## config.mk

```make
export PLATFORM = ihp-sg13g2
export DESIGN_NAME = pipeline_stage_register_flat
export DESIGN_NICKNAME = d
export VERILOG_FILES = /design/src/rtl/pipeline_stage_register_if.sv /design/src/rtl/pipeline_stage_register.sv /design/src/flat_wrapper.sv
export SDC_FILE = /design/constraint.sdc
export NUM_CORES = 1
export LEC_CHECK = 0
export ABC_AREA = 0
export CELL_PAD_IN_SITES_DETAIL_PLACEMENT = 1
export CELL_PAD_IN_SITES_GLOBAL_PLACEMENT = 2
export CORE_MARGIN = 17
export CORE_UTILIZATION = 47
export DETAILED_ROUTE_END_ITERATION = 16
export DONT_BUFFER_PORTS = 1
export PLACE_DENSITY = 0.95
export SETUP_SLACK_MARGIN = 0.4
export SLEW_MARGIN = 20
export SYNTH_ARGS = -nofsm -noshare
export SYNTH_HDL_FRONTEND = slang
export SYNTH_SLANG_ARGS = --single-unit
```

## constraint.sdc

```tcl
create_clock -name clock -period 1.8 [get_ports clock]
set_clock_uncertainty 0.15 [all_clocks]
set_input_delay 0.27 -clock clock [delete_from_list [all_inputs] [get_ports clock]]
set_output_delay 0.27 -clock clock [all_outputs]
set_load 0.03 [all_outputs]
```

## src/rtl/pipeline_stage_register_if.sv

```systemverilog
// Handshake/bus bundle for pipeline_stage_register: upstream offer side, downstream present side, flush and occupancy.
interface pipeline_stage_register_if #(
    parameter int unsigned DATA_WIDTH = 32,
    parameter int unsigned CTRL_WIDTH = 8
);
    logic                  inValid;
    logic                  inReady;
    logic [DATA_WIDTH-1:0] inData;
    logic [CTRL_WIDTH-1:0] inCtrl;
    logic                  outValid;
    logic                  outReady;
    logic [DATA_WIDTH-1:0] outData;
    logic [CTRL_WIDTH-1:0] outCtrl;
    logic                  flush;
    logic [1:0]            occupancy;

    // Environment side: drives the offers, the downstream ready and the flush.
    modport master (
        output inValid, inData, inCtrl, outReady, flush,
        input  inReady, outValid, outData, outCtrl, occupancy
    );

    // Stage side.
    modport slave (
        input  inValid, inData, inCtrl, outReady, flush,
        output inReady, outValid, outData, outCtrl, occupancy
    );
endinterface

```

## src/rtl/pipeline_stage_register.sv

```systemverilog
// Two-entry skid-buffered pipeline stage register with flush and bubble-clean control outputs.
// Optional PIPE_STAGE_PERF_EN adds stallCount/flushCount performance counters.
module pipeline_stage_register #(
    parameter int unsigned DATA_WIDTH = 32,
    parameter int unsigned CTRL_WIDTH = 8
) (
    input  logic clock,
    input  logic reset,
    pipeline_stage_register_if.slave bus
`ifdef PIPE_STAGE_PERF_EN
    ,
    output logic [31:0] stallCount,
    output logic [31:0] flushCount
`endif
);

    typedef enum logic [1:0] {
        EMPTY = 2'd0,
        ONE   = 2'd1,
        TWO   = 2'd2
    } state_e;

    state_e                state_q,     state_d;
    logic                  in_ready_q,  in_ready_d;
    logic                  out_valid_q, out_valid_d;
    logic [1:0]            occupancy_q, occupancy_d;
    logic [DATA_WIDTH-1:0] main_data_q, main_data_d;
    logic [CTRL_WIDTH-1:0] main_ctrl_q, main_ctrl_d;
    logic [DATA_WIDTH-1:0] skid_data_q, skid_data_d;
    logic [CTRL_WIDTH-1:0] skid_ctrl_q, skid_ctrl_d;

    logic push;
    logic pop;

    // Handshakes use only registered ready/valid, so outReady never reaches inReady combinationally.
    assign push = bus.inValid  & in_ready_q;
    assign pop  = out_valid_q  & bus.outReady;

    always_comb begin
        state_d     = state_q;
        main_data_d = main_data_q;
        main_ctrl_d = main_ctrl_q;
        skid_data_d = skid_data_q;
        skid_ctrl_d = skid_ctrl_q;

        if (bus.flush) begin
            state_d     = EMPTY;
            main_ctrl_d = '0;
            skid_ctrl_d = '0;
        end else begin
            unique case (state_q)
                EMPTY: begin
                    if (push) begin
                        state_d     = ONE;
                        main_data_d = bus.inData;
                        main_ctrl_d = bus.inCtrl;
                    end
                end
                ONE: begin
                    if (push && pop) begin
                        main_data_d = bus.inData;
                        main_ctrl_d = bus.inCtrl;
                    end else if (push) begin
                        state_d     = TWO;
                        skid_data_d = bus.inData;
                        skid_ctrl_d = bus.inCtrl;
                    end else if (pop) begin
                        // Clearing the enables here keeps bubbles from leaking stale control downstream.
                        state_d     = EMPTY;
                        main_ctrl_d = '0;
                    end
                end
                TWO: begin
                    if (pop) begin
                        state_d     = ONE;
                        main_data_d = skid_data_q;
                        main_ctrl_d = skid_ctrl_q;
                        skid_ctrl_d = '0;
                    end
                end
                default: begin
                    state_d     = EMPTY;
                    main_ctrl_d = '0;
                    skid_ctrl_d = '0;
                end
            endcase
        end

        in_ready_d  = (state_d != TWO);
        out_valid_d = (state_d != EMPTY);
        occupancy_d = 2'(state_d);
    end

    always_ff @(posedge clock or negedge reset) begin
        if (!reset) begin
            state_q     <= EMPTY;
            in_ready_q  <= 1'b1;
            out_valid_q <= 1'b0;
            occupancy_q <= 2'd0;
            main_data_q <= '0;
            main_ctrl_q <= '0;
            skid_data_q <= '0;
            skid_ctrl_q <= '0;
        end else begin
            state_q     <= state_d;
            in_ready_q  <= in_ready_d;
            out_valid_q <= out_valid_d;
            occupancy_q <= occupancy_d;
            main_data_q <= main_data_d;
            main_ctrl_q <= main_ctrl_d;
            skid_data_q <= skid_data_d;
            skid_ctrl_q <= skid_ctrl_d;
        end
    end

    assign bus.inReady   = in_ready_q;
    assign bus.outValid  = out_valid_q;
    assign bus.occupancy = occupancy_q;
    assign bus.outData   = main_data_q;
    assign bus.outCtrl   = main_ctrl_q;

`ifdef PIPE_STAGE_PERF_EN
    logic [31:0] stall_count_q, stall_count_d;
    logic [31:0] flush_count_q, flush_count_d;

    // Both counters wrap naturally at 2^32.
    always_comb begin
        stall_count_d = stall_count_q;
        flush_count_d = flush_count_q;
        if (bus.inValid && !in_ready_q) begin
            stall_count_d = stall_count_q + 32'd1;
        end
        if (bus.flush) begin
            flush_count_d = flush_count_q + 32'd1;
        end
    end

    always_ff @(posedge clock or negedge reset) begin
        if (!reset) begin
            stall_count_q <= '0;
            flush_count_q <= '0;
        end else begin
            stall_count_q <= stall_count_d;
            flush_count_q <= flush_count_d;
        end
    end

    assign stallCount = stall_count_q;
    assign flushCount = flush_count_q;
`endif

endmodule

```

## src/flat_wrapper.sv

```systemverilog
// flat-port wrapper written by rule: the top's interface ports become plain ports
module pipeline_stage_register_flat 
#(
    parameter int unsigned DATA_WIDTH = 32,
    parameter int unsigned CTRL_WIDTH = 8
)
  (clock, reset, bus_inValid, bus_inData, bus_inCtrl, bus_outReady, bus_flush, bus_inReady, bus_outValid, bus_outData, bus_outCtrl, bus_occupancy);
  pipeline_stage_register_if #(.DATA_WIDTH(DATA_WIDTH), .CTRL_WIDTH(CTRL_WIDTH)) bus_i ();
  input  logic clock;
  input  logic reset;
  input wire logic [$bits(bus_i.inValid)-1:0] bus_inValid;
  input wire logic [$bits(bus_i.inData)-1:0] bus_inData;
  input wire logic [$bits(bus_i.inCtrl)-1:0] bus_inCtrl;
  input wire logic [$bits(bus_i.outReady)-1:0] bus_outReady;
  input wire logic [$bits(bus_i.flush)-1:0] bus_flush;
  output wire logic [$bits(bus_i.inReady)-1:0] bus_inReady;
  output wire logic [$bits(bus_i.outValid)-1:0] bus_outValid;
  output wire logic [$bits(bus_i.outData)-1:0] bus_outData;
  output wire logic [$bits(bus_i.outCtrl)-1:0] bus_outCtrl;
  output wire logic [$bits(bus_i.occupancy)-1:0] bus_occupancy;
  assign bus_i.inValid = bus_inValid;
  assign bus_i.inData = bus_inData;
  assign bus_i.inCtrl = bus_inCtrl;
  assign bus_i.outReady = bus_outReady;
  assign bus_i.flush = bus_flush;
  assign bus_inReady = bus_i.inReady;
  assign bus_outValid = bus_i.outValid;
  assign bus_outData = bus_i.outData;
  assign bus_outCtrl = bus_i.outCtrl;
  assign bus_occupancy = bus_i.occupancy;
  pipeline_stage_register #(.DATA_WIDTH(DATA_WIDTH), .CTRL_WIDTH(CTRL_WIDTH)) u_core (.clock(clock), .reset(reset), .bus(bus_i));
endmodule
```

# --- Word-level counts from Yosys, hierarchy flattened ---
# Index checks and enable logic that the tools add are counted.
totals:
  ff_bits: 84
  wordCells: 53
classes:
  eq_ne: 13
  n_mux: 21
  bitwise_logic: 4
  n_reduce_logical: 8
ops:
  columns: ["operator", "count"]
  rows:
  - ["2-to-1 mux 32 bit", 3]
  - ["case mux 32 bit (3 select lines)", 1]
  - ["2-to-1 mux 8 bit", 8]
  - ["case mux 8 bit (3 select lines)", 2]
  - ["2-to-1 mux 2 bit", 6]
  - ["AND reduction 4 bit", 3]
  - ["!= test 3 x 2 -> 1 bit, second input constant", 3]
  - ["!= test 2 x 1 -> 1 bit, second input constant", 3]
  - ["case mux 2 bit (3 select lines)", 1]
  - ["AND reduction 5 bit", 1]
  - ["!= test 2 bit, second input constant", 2]
  - ["!= test 4 x 2 -> 1 bit, second input constant", 1]
  - ["!= test 4 bit, second input constant", 1]
  - ["!= test 3 bit, second input constant", 1]
  - ["nonzero test 3 bit", 1]
  - ["bitwise AND 1 bit", 2]
  - ["equality test 2 x 1 -> 1 bit, second input constant", 1]
  - ["equality test 2 bit, second input constant", 1]
  - ["logical NOT 2 bit", 1]
  - ["inverter 1 bit", 2]
  - ["nonzero test 2 bit", 1]
  - ["logical AND 1 bit", 1]

# --- Depth between registers and ports, before layout ---
# Gate-level depths: netlist (run 1).
depth:
  ltp_word: 7
  mapped_depth: 7

# --- Worst setup path after synthesis (run 1) ---
# No wires, ideal clock.
synth_timing:
  path_type: "flip-flop to flip-flop"
  start: "register u_core.state_q[1]"
  end: "register u_core.main_data_q[0], in the netlist u_core.bus.outData[0]"
  setup_ns: 0.122
  arrival_ns: 1.089
  setup_slack_ns: 0.438
  path_stages_with_launch: 7
  path_buffers: 2
  path_cell_list: "dfrbpq_1 > buf_8 > nor2b_2 > a22oi_1 > a21oi_2 > buf_8 > mux2_1"
synth_via:
  elab_chain_cells: 3
synth_rtl:
  columns: ["element", "line", "rtl"]
  rows:
  - ["from (decl)", "pipeline_stage_register.sv:23", "state_e state_q, state_d;"]
  - ["from (signal assigned)", "pipeline_stage_register.sv:105", "state_q <= state_d;"]
  - ["equality test 2 bit, or another cell as far along", "pipeline_stage_register.sv:51", "unique case (state_q)"]
  - ["!= test 2 x 1 -> 1 bit (no line) / nonzero test 3 bit (equally long branches)", null, null]
  - ["AND reduction 5 bit (no line)", null, null]
  - ["to (signal assigned)", "pipeline_stage_register.sv:109", "main_data_q <= main_data_d;"]
  - ["to (decl)", "pipeline_stage_register.sv:27", "logic [DATA_WIDTH-1:0] main_data_q, main_data_d;"]
# Parallel ways exist; a longest one is shown, timed or not.
# A chain may end at the register's enable or synchronous reset.

# --- Worst setup path in the final report (run 1) ---
layout_timing:
  start: "register u_core.state_q[1]"
  end: "register u_core.skid_data_q[26]"
layout_via:
  elab_chain_cells: 2
layout_rtl:
  columns: ["element", "line", "rtl"]
  rows:
  - ["equality test 2 x 1 -> 1 bit", "pipeline_stage_register.sv:51", null]
  - ["AND reduction 4 bit (no line)", null, null]
  - ["to (signal assigned)", "pipeline_stage_register.sv:111", "skid_data_q <= skid_data_d;"]
  - ["to (decl)", "pipeline_stage_register.sv:29", "logic [DATA_WIDTH-1:0] skid_data_q, skid_data_d;"]
# No other way between the ends.

==> flow_summary_export.csv, run 1 <==
group,metric,value,unit
outcome,status,"finished, violations left",
outcome,violations,"negative hold slack, max-fanout violations",
timing,worst_pin_slew,0.450,ns
grt,grt_pass1_wl,21300,um
critical_path,worst-setup-path-type,"reg -> reg",
detailed_routing,wl_metal3,5310,um
clock_network,cts-buffers-inserted,17,
logic_synthesis,synth_seq_cells,84,
detailed_routing,vias_per_cell,6.49,
pwr,swShare,0.219,
timing,rsz0062_at_grt,"true",
clock_network,clk_pin_slew,0.04,ns
placement,place.gp.congestion,0.481,
floorplanning,tap_cells,0,
logic_synthesis,synth_most_common_cell,"mux2_1",
logic_synthesis,yosysUniqueCellTypes,24,
flow_run,drv_cap,0,
timing,maxSlewHeadroom,0.821,
pwr,p_int,4.59,mW
critical_path,r2r_slack,0.45,ns
timing,min_period,1.35,ns
pwr,p_sw,1.29,mW
critical_path,crit_arrival,1.42,ns
detailed_routing,num_vias,2558,
detailed_routing,drtIter0Drc,109,
timing,clock.fmax,742,MHz
clock_network,clockRootBuffer,"buf_4",
logic_synthesis,synthCells,302,
cells_and_area,nets,429,
detailed_routing,route.metal4.wl,70,um
pwr,p_comb_frac,0.132,
critical_path,critical_path.max_fanout,8,
critical_path,critPathCaptureType,"register",
logic_synthesis,yosys-top-cells-count,"mux2_1, dfrbpq_1, buf_1",
pwr,vdd_ir_drop_max,6.12,mV
pwr,pwr-share-clk,0.203,
logic_synthesis,yosys-top-cells-area,"dfrbpq_1, mux2_1, buf_8, and4_1, a21oi_1",
detailed_routing,first_pass_iters,4,
pwr,finalPower,5.88,mW
cells_and_area,num_antenna_cells,0,
timing,drv_fanout,2,
clock_network,ctsLongestPathBuffers,2,
floorplanning,rows,32,
logic_synthesis,synth_top_area_share,0.574,
clock_network,htree_levels,4,
cells_and_area,drive_gt1_frac,0.114,
critical_path,worst_ep_required_time,1.87,ns
detailed_routing,drc,0,
logic_synthesis,synth_fp_nets,347,
timing,hold_ws,-0.118,ns
clock_network,clock_sinks,84,
logic_synthesis,yosys_most_used_dff,"dfrbpq_1",
grt,grt_start_max_net_pins,85,
floorplanning,floorplan.initialDensity,0.482,
critical_path,rr_worst_depth,6,
cells_and_area,area_growth,19.4,%
logic_synthesis,yosysTopAreaCell,"dfrbpq_1",
timing,final_max_slew_viol_count,0,
logic_synthesis,syn_avg_cell_area,23.7,sq um
placement,dp_hpwl,9160,um
floorplanning,die_area,24800,sq um
floorplanning,die_w,157,um
floorplanning,die_h,157,um
logic_synthesis,synth_area,7160,sq um
worst_hold_path,hold_path.class,"in -> async",
detailed_routing,metal2_length,8210,um
placement,port_buffers,0,
timing,fin_crit_sh,0.749,
pwr,power_density,688,nW/um^2
detailed_routing,drtAntennaViolNets,0,
pwr,p_seq_frac,0.666,
detailed_routing,routedWlPerCell,34.5,um
cells_and_area,design_area,8550,sq um
clock_network,worstSkewPairLatency,0.34,ns
grt,antenna_found_initial,0,
grt,grt_pass1_vias,2954,
critical_path,worst_setup_path_start_kind,"register",
pwr,p_leak,430,nW
placement,placed_area,7170,sq um
timing,final_hold_viol_count,84,
timing,setup-violations-final,0,
critical_path,r2r-end,"u_core.skid_data_q[26]",
critical_path,r2r_start,"u_core.state_q[1]",
grt,grt_overflow_total,0,
detailed_routing,routed_wl,13600,um
clock_network,cts_tree,"done",
floorplanning,ios,89,
logic_synthesis,ys_seq_area_frac,0.574,
timing,fin_tns_setup,0,ns
grt,grt_util_all_layers,0.0776,
floorplanning,coreArea,14900,sq um
logic_synthesis,synth_warnings,1,
-- flip-flops by register name, indices dropped and copies added, names as in the netlist --
name	count
u_core.bus.outCtrl	8
u_core.skid_ctrl_q	8
u_core.bus.outData	32
u_core.bus.inReady	1
u_core.state_q	2
u_core.bus.outValid	1
u_core.skid_data_q	32
-- layout by cell type (no fill, tap or decap), drive strengths merged --
master / instances
nor3: 9
nor2b: 3
dfrbpq: 84
a22oi: 2
nor2: 2
inv: 23
nand3: 1
or2: 1
nor4: 2
a21oi: 12
dlygate4sd3: 45
nand2b: 11
nand2: 10
o21ai: 10
and4: 8
buf: 57
and2: 2
mux2: 104
nand4: 8
-- cell type report --
cell class	count	area, sq um
inverters	11	59.9
repair buffers	85	1200
clock inverters	12	65.3
flip-flops and latches	84	4120
multi-input cells	185	2710
fillers	859	6310
clock buffers	17	392
-- worst max-delay path: stages, from the launching register on --
cell and delay [ns]:
dfrbpq_2 0.19, buf_4 0.09, nand2b_2 0.13, nor4_2 0.23, buf_8 0.14, buf_4 0.12, mux2_1 0.17
-- worst max-delay path by stage --
stage                           start                     end  slack [ns]  cells after the start
finish              u_core.state_q[1]  u_core.skid_data_q[26]        0.45                      6
floorplan           u_core.state_q[1]   u_core.bus.outData[0]        0.44                      6
global placement    u_core.state_q[1]  u_core.bus.outData[15]        0.30                      5
global route        u_core.state_q[1]   u_core.skid_data_q[8]        0.40                      6
detailed placement  u_core.state_q[1]  u_core.bus.outData[13]        0.29                      5
CTS                 u_core.state_q[0]   u_core.bus.outCtrl[7]        0.39                      6
-- through the flow --
stage                     cells  utilization  hold WS (ns)  setup WS [ns]
after floorplan             302            -         0.126          0.438
after global placement      311        0.482         0.136          0.301
after detailed placement    311        0.482         0.142          0.292
after CTS                   390        0.566        -0.167          0.387
after global routing        394        0.575        -0.118          0.397
final                       394        0.575        -0.118          0.452
-- power groups by stage --
stage / registers, mW / clock network, mW / logic, mW
floorplan: 3.83 / 0 / 0.573
global placement: 3.92 / 0 / 0.639
detailed placement: 3.95 / 0 / 0.667
CTS: 3.92 / 1.22 / 0.755
global route: 3.97 / 1.30 / 0.850
finish: 3.91 / 1.19 / 0.773
-- logic make-up (layout without fill, tap and decap cells) --
group,count (synthesis),count (layout),share of synthesized area
simple gates,57,57,0.0803
buf+inv,33,125,0.0502
compound gates,24,24,0.0317
flops,84,84,0.574
mux,104,104,0.263
-- what timing repair did --
| action | 4_1_cts | 5_1_grt |
|---|---|---|
| pin swaps | 2 | 1 |
| endpoints found under the setup margin | 50 | 71 |
| setup buffers | 8 | 1 |
| hold endpoints to repair | 166 | 96 |
| gates resized for setup | 5 | 17 |
| hold buffers | 42 | 3 |
-- routing by layer --
layer | track usage | part of all wire | vias up
Metal1 | - | - | 1322
Metal2 | 0.212 | 0.60 | 1224
Metal3 | 0.110 | 0.39 | 12
Metal4 | 0 | 0.0052 | 0
Metal5 | 0 | 0 | -
Power figures use the tool's default switching activity.
==> inputs of run 2 (changes only) <==
ABC_AREA = 1   (was 0)
CORE_UTILIZATION = 39   (was 47)
PLACE_DENSITY = 0.91   (was 0.95)
clock period = 1.3 ns   (was 1.8 ns; I/O delays follow)
==> run 2 against run 1 <==
  * The flow still finishes with violations (negative hold slack, max-fanout violations)
  * Combinational power grew 120%
  * Via count up 41%
  * Count of clock-buffer cells in the layout rose by 3
  * Register-to-register slack got worse by 0.42 ns
  * Critical endpoint is now u_core.bus.outData[7]
==> flow_summary_export.csv, run 2 <==
group,metric,value,unit
outcome,status,"finished, violations left",
outcome,violations,"negative hold slack, max-fanout violations",
grt,antenna_found_initial,0,
cells_and_area,multiInputGateArea,2940,sq um
floorplanning,floorplan.initialDensity,0.406,
cells_and_area,design_area,10200,sq um
grt,grt_pass1_vias,3914,
critical_path,r2r_slack,0.03,ns
critical_path,cp_num_cells,11,
critical_path,r2r_start,"u_core.bus.inReady",
timing,fin_crit_sh,0.979,
pwr,power_density,894,nW/um^2
pwr,finalPower,9.12,mW
logic_synthesis,syn_avg_cell_area,15.4,sq um
timing,setup-violations-final,0,
cells_and_area,area_growth,38.2,%
floorplanning,die_area,29400,sq um
critical_path,crit_buf_inv,4,
grt,grt_start_max_net_pins,85,
logic_synthesis,synth_warnings,1,
detailed_routing,route.metal4.wl,196,um
timing,worst_pin_slew,0.193,ns
clock_network,clock_sinks,84,
grt,grt_pass1_wl,27200,um
critical_path,critPathCaptureType,"register",
logic_synthesis,yosys-top-cells-count,"nand2_1, dfrbpq_1, o21ai_1",
detailed_routing,routedWlPerCell,28.1,um
cells_and_area,final_cell_mix,"nand2_1, nand2_2, o21ai_1",
timing,maxSlewHeadroom,0.923,
floorplanning,die_w,172,um
logic_synthesis,synth_most_common_cell,"nand2_1",
floorplanning,die_h,172,um
placement,place.gp.congestion,0.491,
flow_run,drv_cap,0,
cells_and_area,num_antenna_cells,0,
cells_and_area,drive_gt1_frac,0.365,
cells_and_area,nets,648,
floorplanning,tap_cells,0,
detailed_routing,wl_metal3,7140,um
clock_network,clk_pin_slew,0.04,ns
critical_path,critical_path.cell_chain,"inv_2, nand2_2, nor2_2, nand2_2, o21ai_1, buf_2, nand2_2, buf_8, buf_8, nand2_2, nand2_2",
detailed_routing,metal2_length,9980,um
cells_and_area,regArea,4190,sq um
cells_and_area,final_common_cell,"nand2_1",
placement,placed_area,7650,sq um
detailed_routing,first_pass_iters,4,
timing,final_hold_viol_count,84,
placement,pre_cts_slack,0.00756,ns
logic_synthesis,yosys_most_used_dff,"dfrbpq_1",
cells_and_area,fillCellCount,1163,
critical_path,crit_arrival,1.35,ns
timing,rsz0062_at_grt,"true",
logic_synthesis,synth_area,7380,sq um
logic_synthesis,yosys-top-cells-area,"dfrbpq_1, nand2_1, o21ai_1, nand2_2, nand3_1",
grt,grt_util_all_layers,0.0818,
floorplanning,ios,89,
critical_path,rr_worst_depth,11,
pwr,p_leak,527,nW
detailed_routing,vias_per_cell,5.85,
timing,hold_ws,-0.187,ns
grt,grt_overflow_total,0,
critical_path,r2r-end,"u_core.bus.outData[7]",
clock_network,worstSkewPairLatency,0.34,ns
detailed_routing,routed_wl,17300,um
critical_path,cp-startpoint,"u_core.bus.inReady",
timing,setup_slack,0.0274,ns
logic_synthesis,synth_seq_cells,84,
clock_network,ctsLongestPathBuffers,2,
detailed_routing,num_vias,3603,
placement,dp_hpwl,11300,um
clock_network,htree_levels,4,
detailed_routing,drc,0,
floorplanning,rows,35,
critical_path,cpPeakStageDelay,0.18,ns
pwr,vdd_ir_drop_max,15.3,mV
logic_synthesis,synth_fp_nets,525,
critical_path,worst_ep_required_time,1.37,ns
cells_and_area,postLayoutCoreUtil,0.562,
critical_path,slowest_stage,"dfrbpq_1",
logic_synthesis,yosysUniqueCellTypes,18,
clock_network,cts-buffers-inserted,17,
critical_path,worst_setup_path_start_kind,"register",
timing,min_period,1.27,ns
clock_network,clockRootBuffer,"buf_4",
placement,port_buffers,0,
detailed_routing,drtAntennaViolNets,0,
detailed_routing,drtIter0Drc,137,
logic_synthesis,synthCells,480,
timing,clock.fmax,786,MHz
critical_path,cpMostUsedCell,"nand2_2",
timing,final_max_slew_viol_count,0,
critical_path,critical_path.max_fanout,5,
worst_hold_path,hold_path.class,"in -> async",
clock_network,cts_tree,"done",
critical_path,path_delay_family,"buffers and inverters",
logic_synthesis,ys_seq_area_frac,0.557,
logic_synthesis,synth_top_area_share,0.557,
critical_path,worst-setup-path-type,"reg -> reg",
floorplanning,coreArea,18200,sq um
logic_synthesis,yosysTopAreaCell,"dfrbpq_1",
timing,drv_fanout,1,
## run 2: cell count changes after synthesis, moves of 8 or more
cell      delta
and4_1       -8
mux2_1     -104
o21ai_1     +57
nand3_1     +34
inv_1       +28
buf_2       +10
nand2b_1    -10
nand2_2     +36
nand4_1      -8
nor2_1      +11
nand2_1    +152
nor3_1       -9
## run 2: timing repair
| item | 4_1_cts | 5_1_grt |
|---|---|---|
| setup endpoints to repair | 128 | 128 |
| endpoints found under the hold margin | 166 | 94 |
| setup buffers | 32 | 5 |
| pin swaps | 22 | 14 |
| hold buffers | 41 | 1 |
| gates resized for setup | 152 | 31 |
## run 2: layer usage
| layer | global-route usage | part of all wire | up-vias |
|---|---|---|---|
| Metal1 | - | - | 1840 |
| Metal2 | 0.214 | 0.58 | 1719 |
| Metal3 | 0.123 | 0.41 | 44 |
| Metal4 | 0 | 0.011 | 0 |
| Metal5 | 0 | 0 | - |
## run 2: per-stage QoR
step	std cells	setup TNS, ns	hold WS [ns]
2_1_floorplan	480	0	0.116
3_3_place_gp	505	0	0.126
3_5_place_dp	505	0	0.132
4_1_cts	610	0	-0.163
5_1_grt	616	-0.618	-0.200
6_report	616	0	-0.187
## run 2: worst max path at each step
stage / slack (ns) / endpoint
floorplan: 0.16 / u_core.bus.outData[0]
global placement: 0.004 / u_core.bus.outCtrl[6]
detailed placement: 0.008 / u_core.bus.outData[28]
CTS: 0.11 / u_core.bus.outData[1]
global route: -0.03 / u_core.bus.outData[8]
finish: 0.03 / u_core.bus.outData[7]
## run 2: cell families (layout without fill, tap and decap cells)
family / Yosys count / after routing / synth area share
DFF: 84 / 84 / 0.557
and+or+nand+nor: 252 / 252 / 0.277
buffers and inverters: 68 / 204 / 0.0715
AOI/OAI and AO/OA: 76 / 76 / 0.0941
## run 2: report_power, final
part | switching (mW) | internal [mW] | total (mW)
Combinational | 0.796 | 0.872 | 1.67
Clock | 0.742 | 0.982 | 1.72
Sequential | 0.837 | 4.89 | 5.73
## run 2: area by class of cell
cell class / count / area share
Clock buffer: 20 / 0.0405
Inverter: 41 / 0.0235
Multi-Input combinational cell: 328 / 0.288
Clock inverter: 12 / 0.00640
Timing Repair Buffer: 131 / 0.230
Sequential cell: 84 / 0.411
==> inputs of run 3 (changes only) <==
RECOVER_POWER = 100   (was not set)
REMOVE_ABC_BUFFERS = 1   (was not set)
==> run 3 against run 2 <==
  * The run still ends with negative hold slack, max-fanout violations unresolved
  * Die area did not move
  * Hold slack hardly changed
  * Flip-flop and latch count unchanged
  * Setup slack got worse by 0.020 ns
  * Via count down 4.1%
  * Non-clock buffer count rose by 2
  * Global-route usage down 0.45 points
  * Combinational power is 7% lower
  * Largest cell class unchanged
==> flow_summary_export.csv, run 3 (synthesis gave the netlist of run 2 again) <==
group,metric,value,unit
outcome,status,"finished, violations left",
outcome,violations,"negative hold slack, max-fanout violations",
cells_and_area,final_common_cell,"nand2_1",
timing,fin_crit_sh,0.994,
critical_path,worst-setup-path-type,"reg -> reg",
cells_and_area,nets,650,
detailed_routing,drc,0,
flow_run,drv_cap,0,
timing,clock.fmax,774,MHz
grt,grt_pass1_wl,25800,um
timing,final_max_slew_viol_count,0,
critical_path,worst_ep_required_time,1.37,ns
detailed_routing,vias_per_cell,5.62,
floorplanning,rows,35,
timing,min_period,1.29,ns
cells_and_area,design_area,9670,sq um
clock_network,clk_pin_slew,0.04,ns
grt,grt_start_max_net_pins,85,
clock_network,clockRootBuffer,"buf_4",
cells_and_area,postLayoutCoreUtil,0.532,
cells_and_area,final_cell_mix,"nand2_1, dfrbpq_1, nand2_2",
clock_network,cts_tree,"done",
critical_path,worst_setup_path_start_kind,"register",
pwr,vdd_ir_drop_max,6.45,mV
detailed_routing,num_vias,3454,
floorplanning,coreArea,18200,sq um
cells_and_area,area_growth,30.9,%
timing,maxSlewHeadroom,0.912,
clock_network,cts-buffers-inserted,17,
timing,hold_ws,-0.187,ns
timing,worst_pin_slew,0.220,ns
grt,grt_overflow_total,0,
placement,dp_hpwl,11200,um
placement,dp.cells,510,
detailed_routing,routed_wl,16900,um
placement,port_buffers,0,
placement,placed_area,7660,sq um
pwr,p_leak,544,nW
critical_path,cpMostUsedCell,"nand2_2",
critical_path,slowest_stage,"dfrbpq_2",
timing,final_hold_viol_count,85,
floorplanning,die_w,172,um
grt,grt_pass1_vias,3783,
critical_path,crit_arrival,1.36,ns
cells_and_area,fin_cells,615,
floorplanning,die_area,29400,sq um
grt,grt_util_all_layers,0.0773,
clock_network,htree_levels,4,
critical_path,critical_path.cell_chain,"inv_2, nor2_2, buf_8, nand3_1, nand2_2, or2_2, buf_1, nand2_2, nand2_2",
critical_path,critPathCaptureType,"register",
clock_network,clock_sinks,84,
placement,place.gp.congestion,0.504,
timing,fin_tns_setup,0,ns
clock_network,ctsLongestPathBuffers,2,
grt,antenna_found_initial,0,
floorplanning,tap_cells,0,
critical_path,critical_path.max_fanout,8,
worst_hold_path,hold_path.class,"in -> async",
cells_and_area,drive_gt1_frac,0.275,
timing,setup_slack,0.00747,ns
detailed_routing,drtAntennaViolNets,0,
detailed_routing,drtIter0Drc,120,
cells_and_area,num_antenna_cells,0,
floorplanning,floorplan.initialDensity,0.406,
placement,pre_cts_slack,-0.0391,ns
floorplanning,ios,89,
detailed_routing,first_pass_iters,4,
cells_and_area,fillCellCount,1218,
critical_path,crit_buf_inv,3,
pwr,power_density,915,nW/um^2
floorplanning,die_h,172,um
detailed_routing,routedWlPerCell,27.5,um
critical_path,cpPeakStageDelay,0.21,ns
timing,drv_fanout,1,
timing,rsz0062_at_grt,"true",
clock_network,worstSkewPairLatency,0.33,ns
timing,setup-violations-final,0,
critical_path,path_delay_family,"simple AND/OR/NAND/NOR gates",
## run 3: changes by cell type in the layout (fill, tap and decap cells not counted), sizes merged
| cell | delta |
|---|---|
| buf | -1 |
## run 3: cell type report
class                   count  area [sq um]  area share
inverters                  41           232      0.0240
clock inverters            12          65.3     0.00676
clock buffers              17           392      0.0405
flip-flops and latches     84          4120       0.427
repair buffers            133          1940       0.200
multi-input cells         328          2920       0.302
## run 3: where the power goes
group / internal, mW / total, mW / switching [mW]
sequential: 4.80 / 5.63 / 0.832
clock: 0.955 / 1.66 / 0.705
combinational: 0.778 / 1.55 / 0.772
## run 3: path summary, 6_finish.rpt
path,endpoint,slack (ns),cells after the start,startpoint
max reg2reg,u_core.bus.outCtrl[6],0.007,9,u_core.state_q[1]
min in group clock,u_core.state_q[0],-0.01,4,bus_inValid
max,u_core.bus.outCtrl[6],0.007,9,u_core.state_q[1]
max in group asynchronous,u_core.skid_data_q[31],1.10,0,reset
min reg2reg,u_core.skid_data_q[28],0.14,2,u_core.skid_data_q[28]
min,u_core.bus.outCtrl[7],-0.19,0,reset
## run 3: per-layer routing
layer | part of all wire | GRT usage | routed length (um) | vias up
Metal1 | - | - | - | 1846
Metal2 | 0.57 | 0.195 | 9620 | 1585
Metal3 | 0.42 | 0.122 | 7180 | 23
Metal4 | 0.0071 | 0 | 121 | 0
Metal5 | 0 | 0 | 0 | -
## run 3: metrics by stage
step,power (mW),hold slack (ns)
floorplan,6.24,0.117
global placement,6.66,0.125
detailed placement,6.76,0.133
CTS,8.80,-0.173
global route,9.23,-0.216
finish,8.84,-0.187
## run 3: what timing repair did
action / CTS / global route
pin swaps: 8 / 19
gates resized for setup: 108 / 60
setup endpoints to repair: 128 / 128
setup buffers: 25 / 9
hold endpoints to repair: 166 / 96
hold buffers: 41 / 1
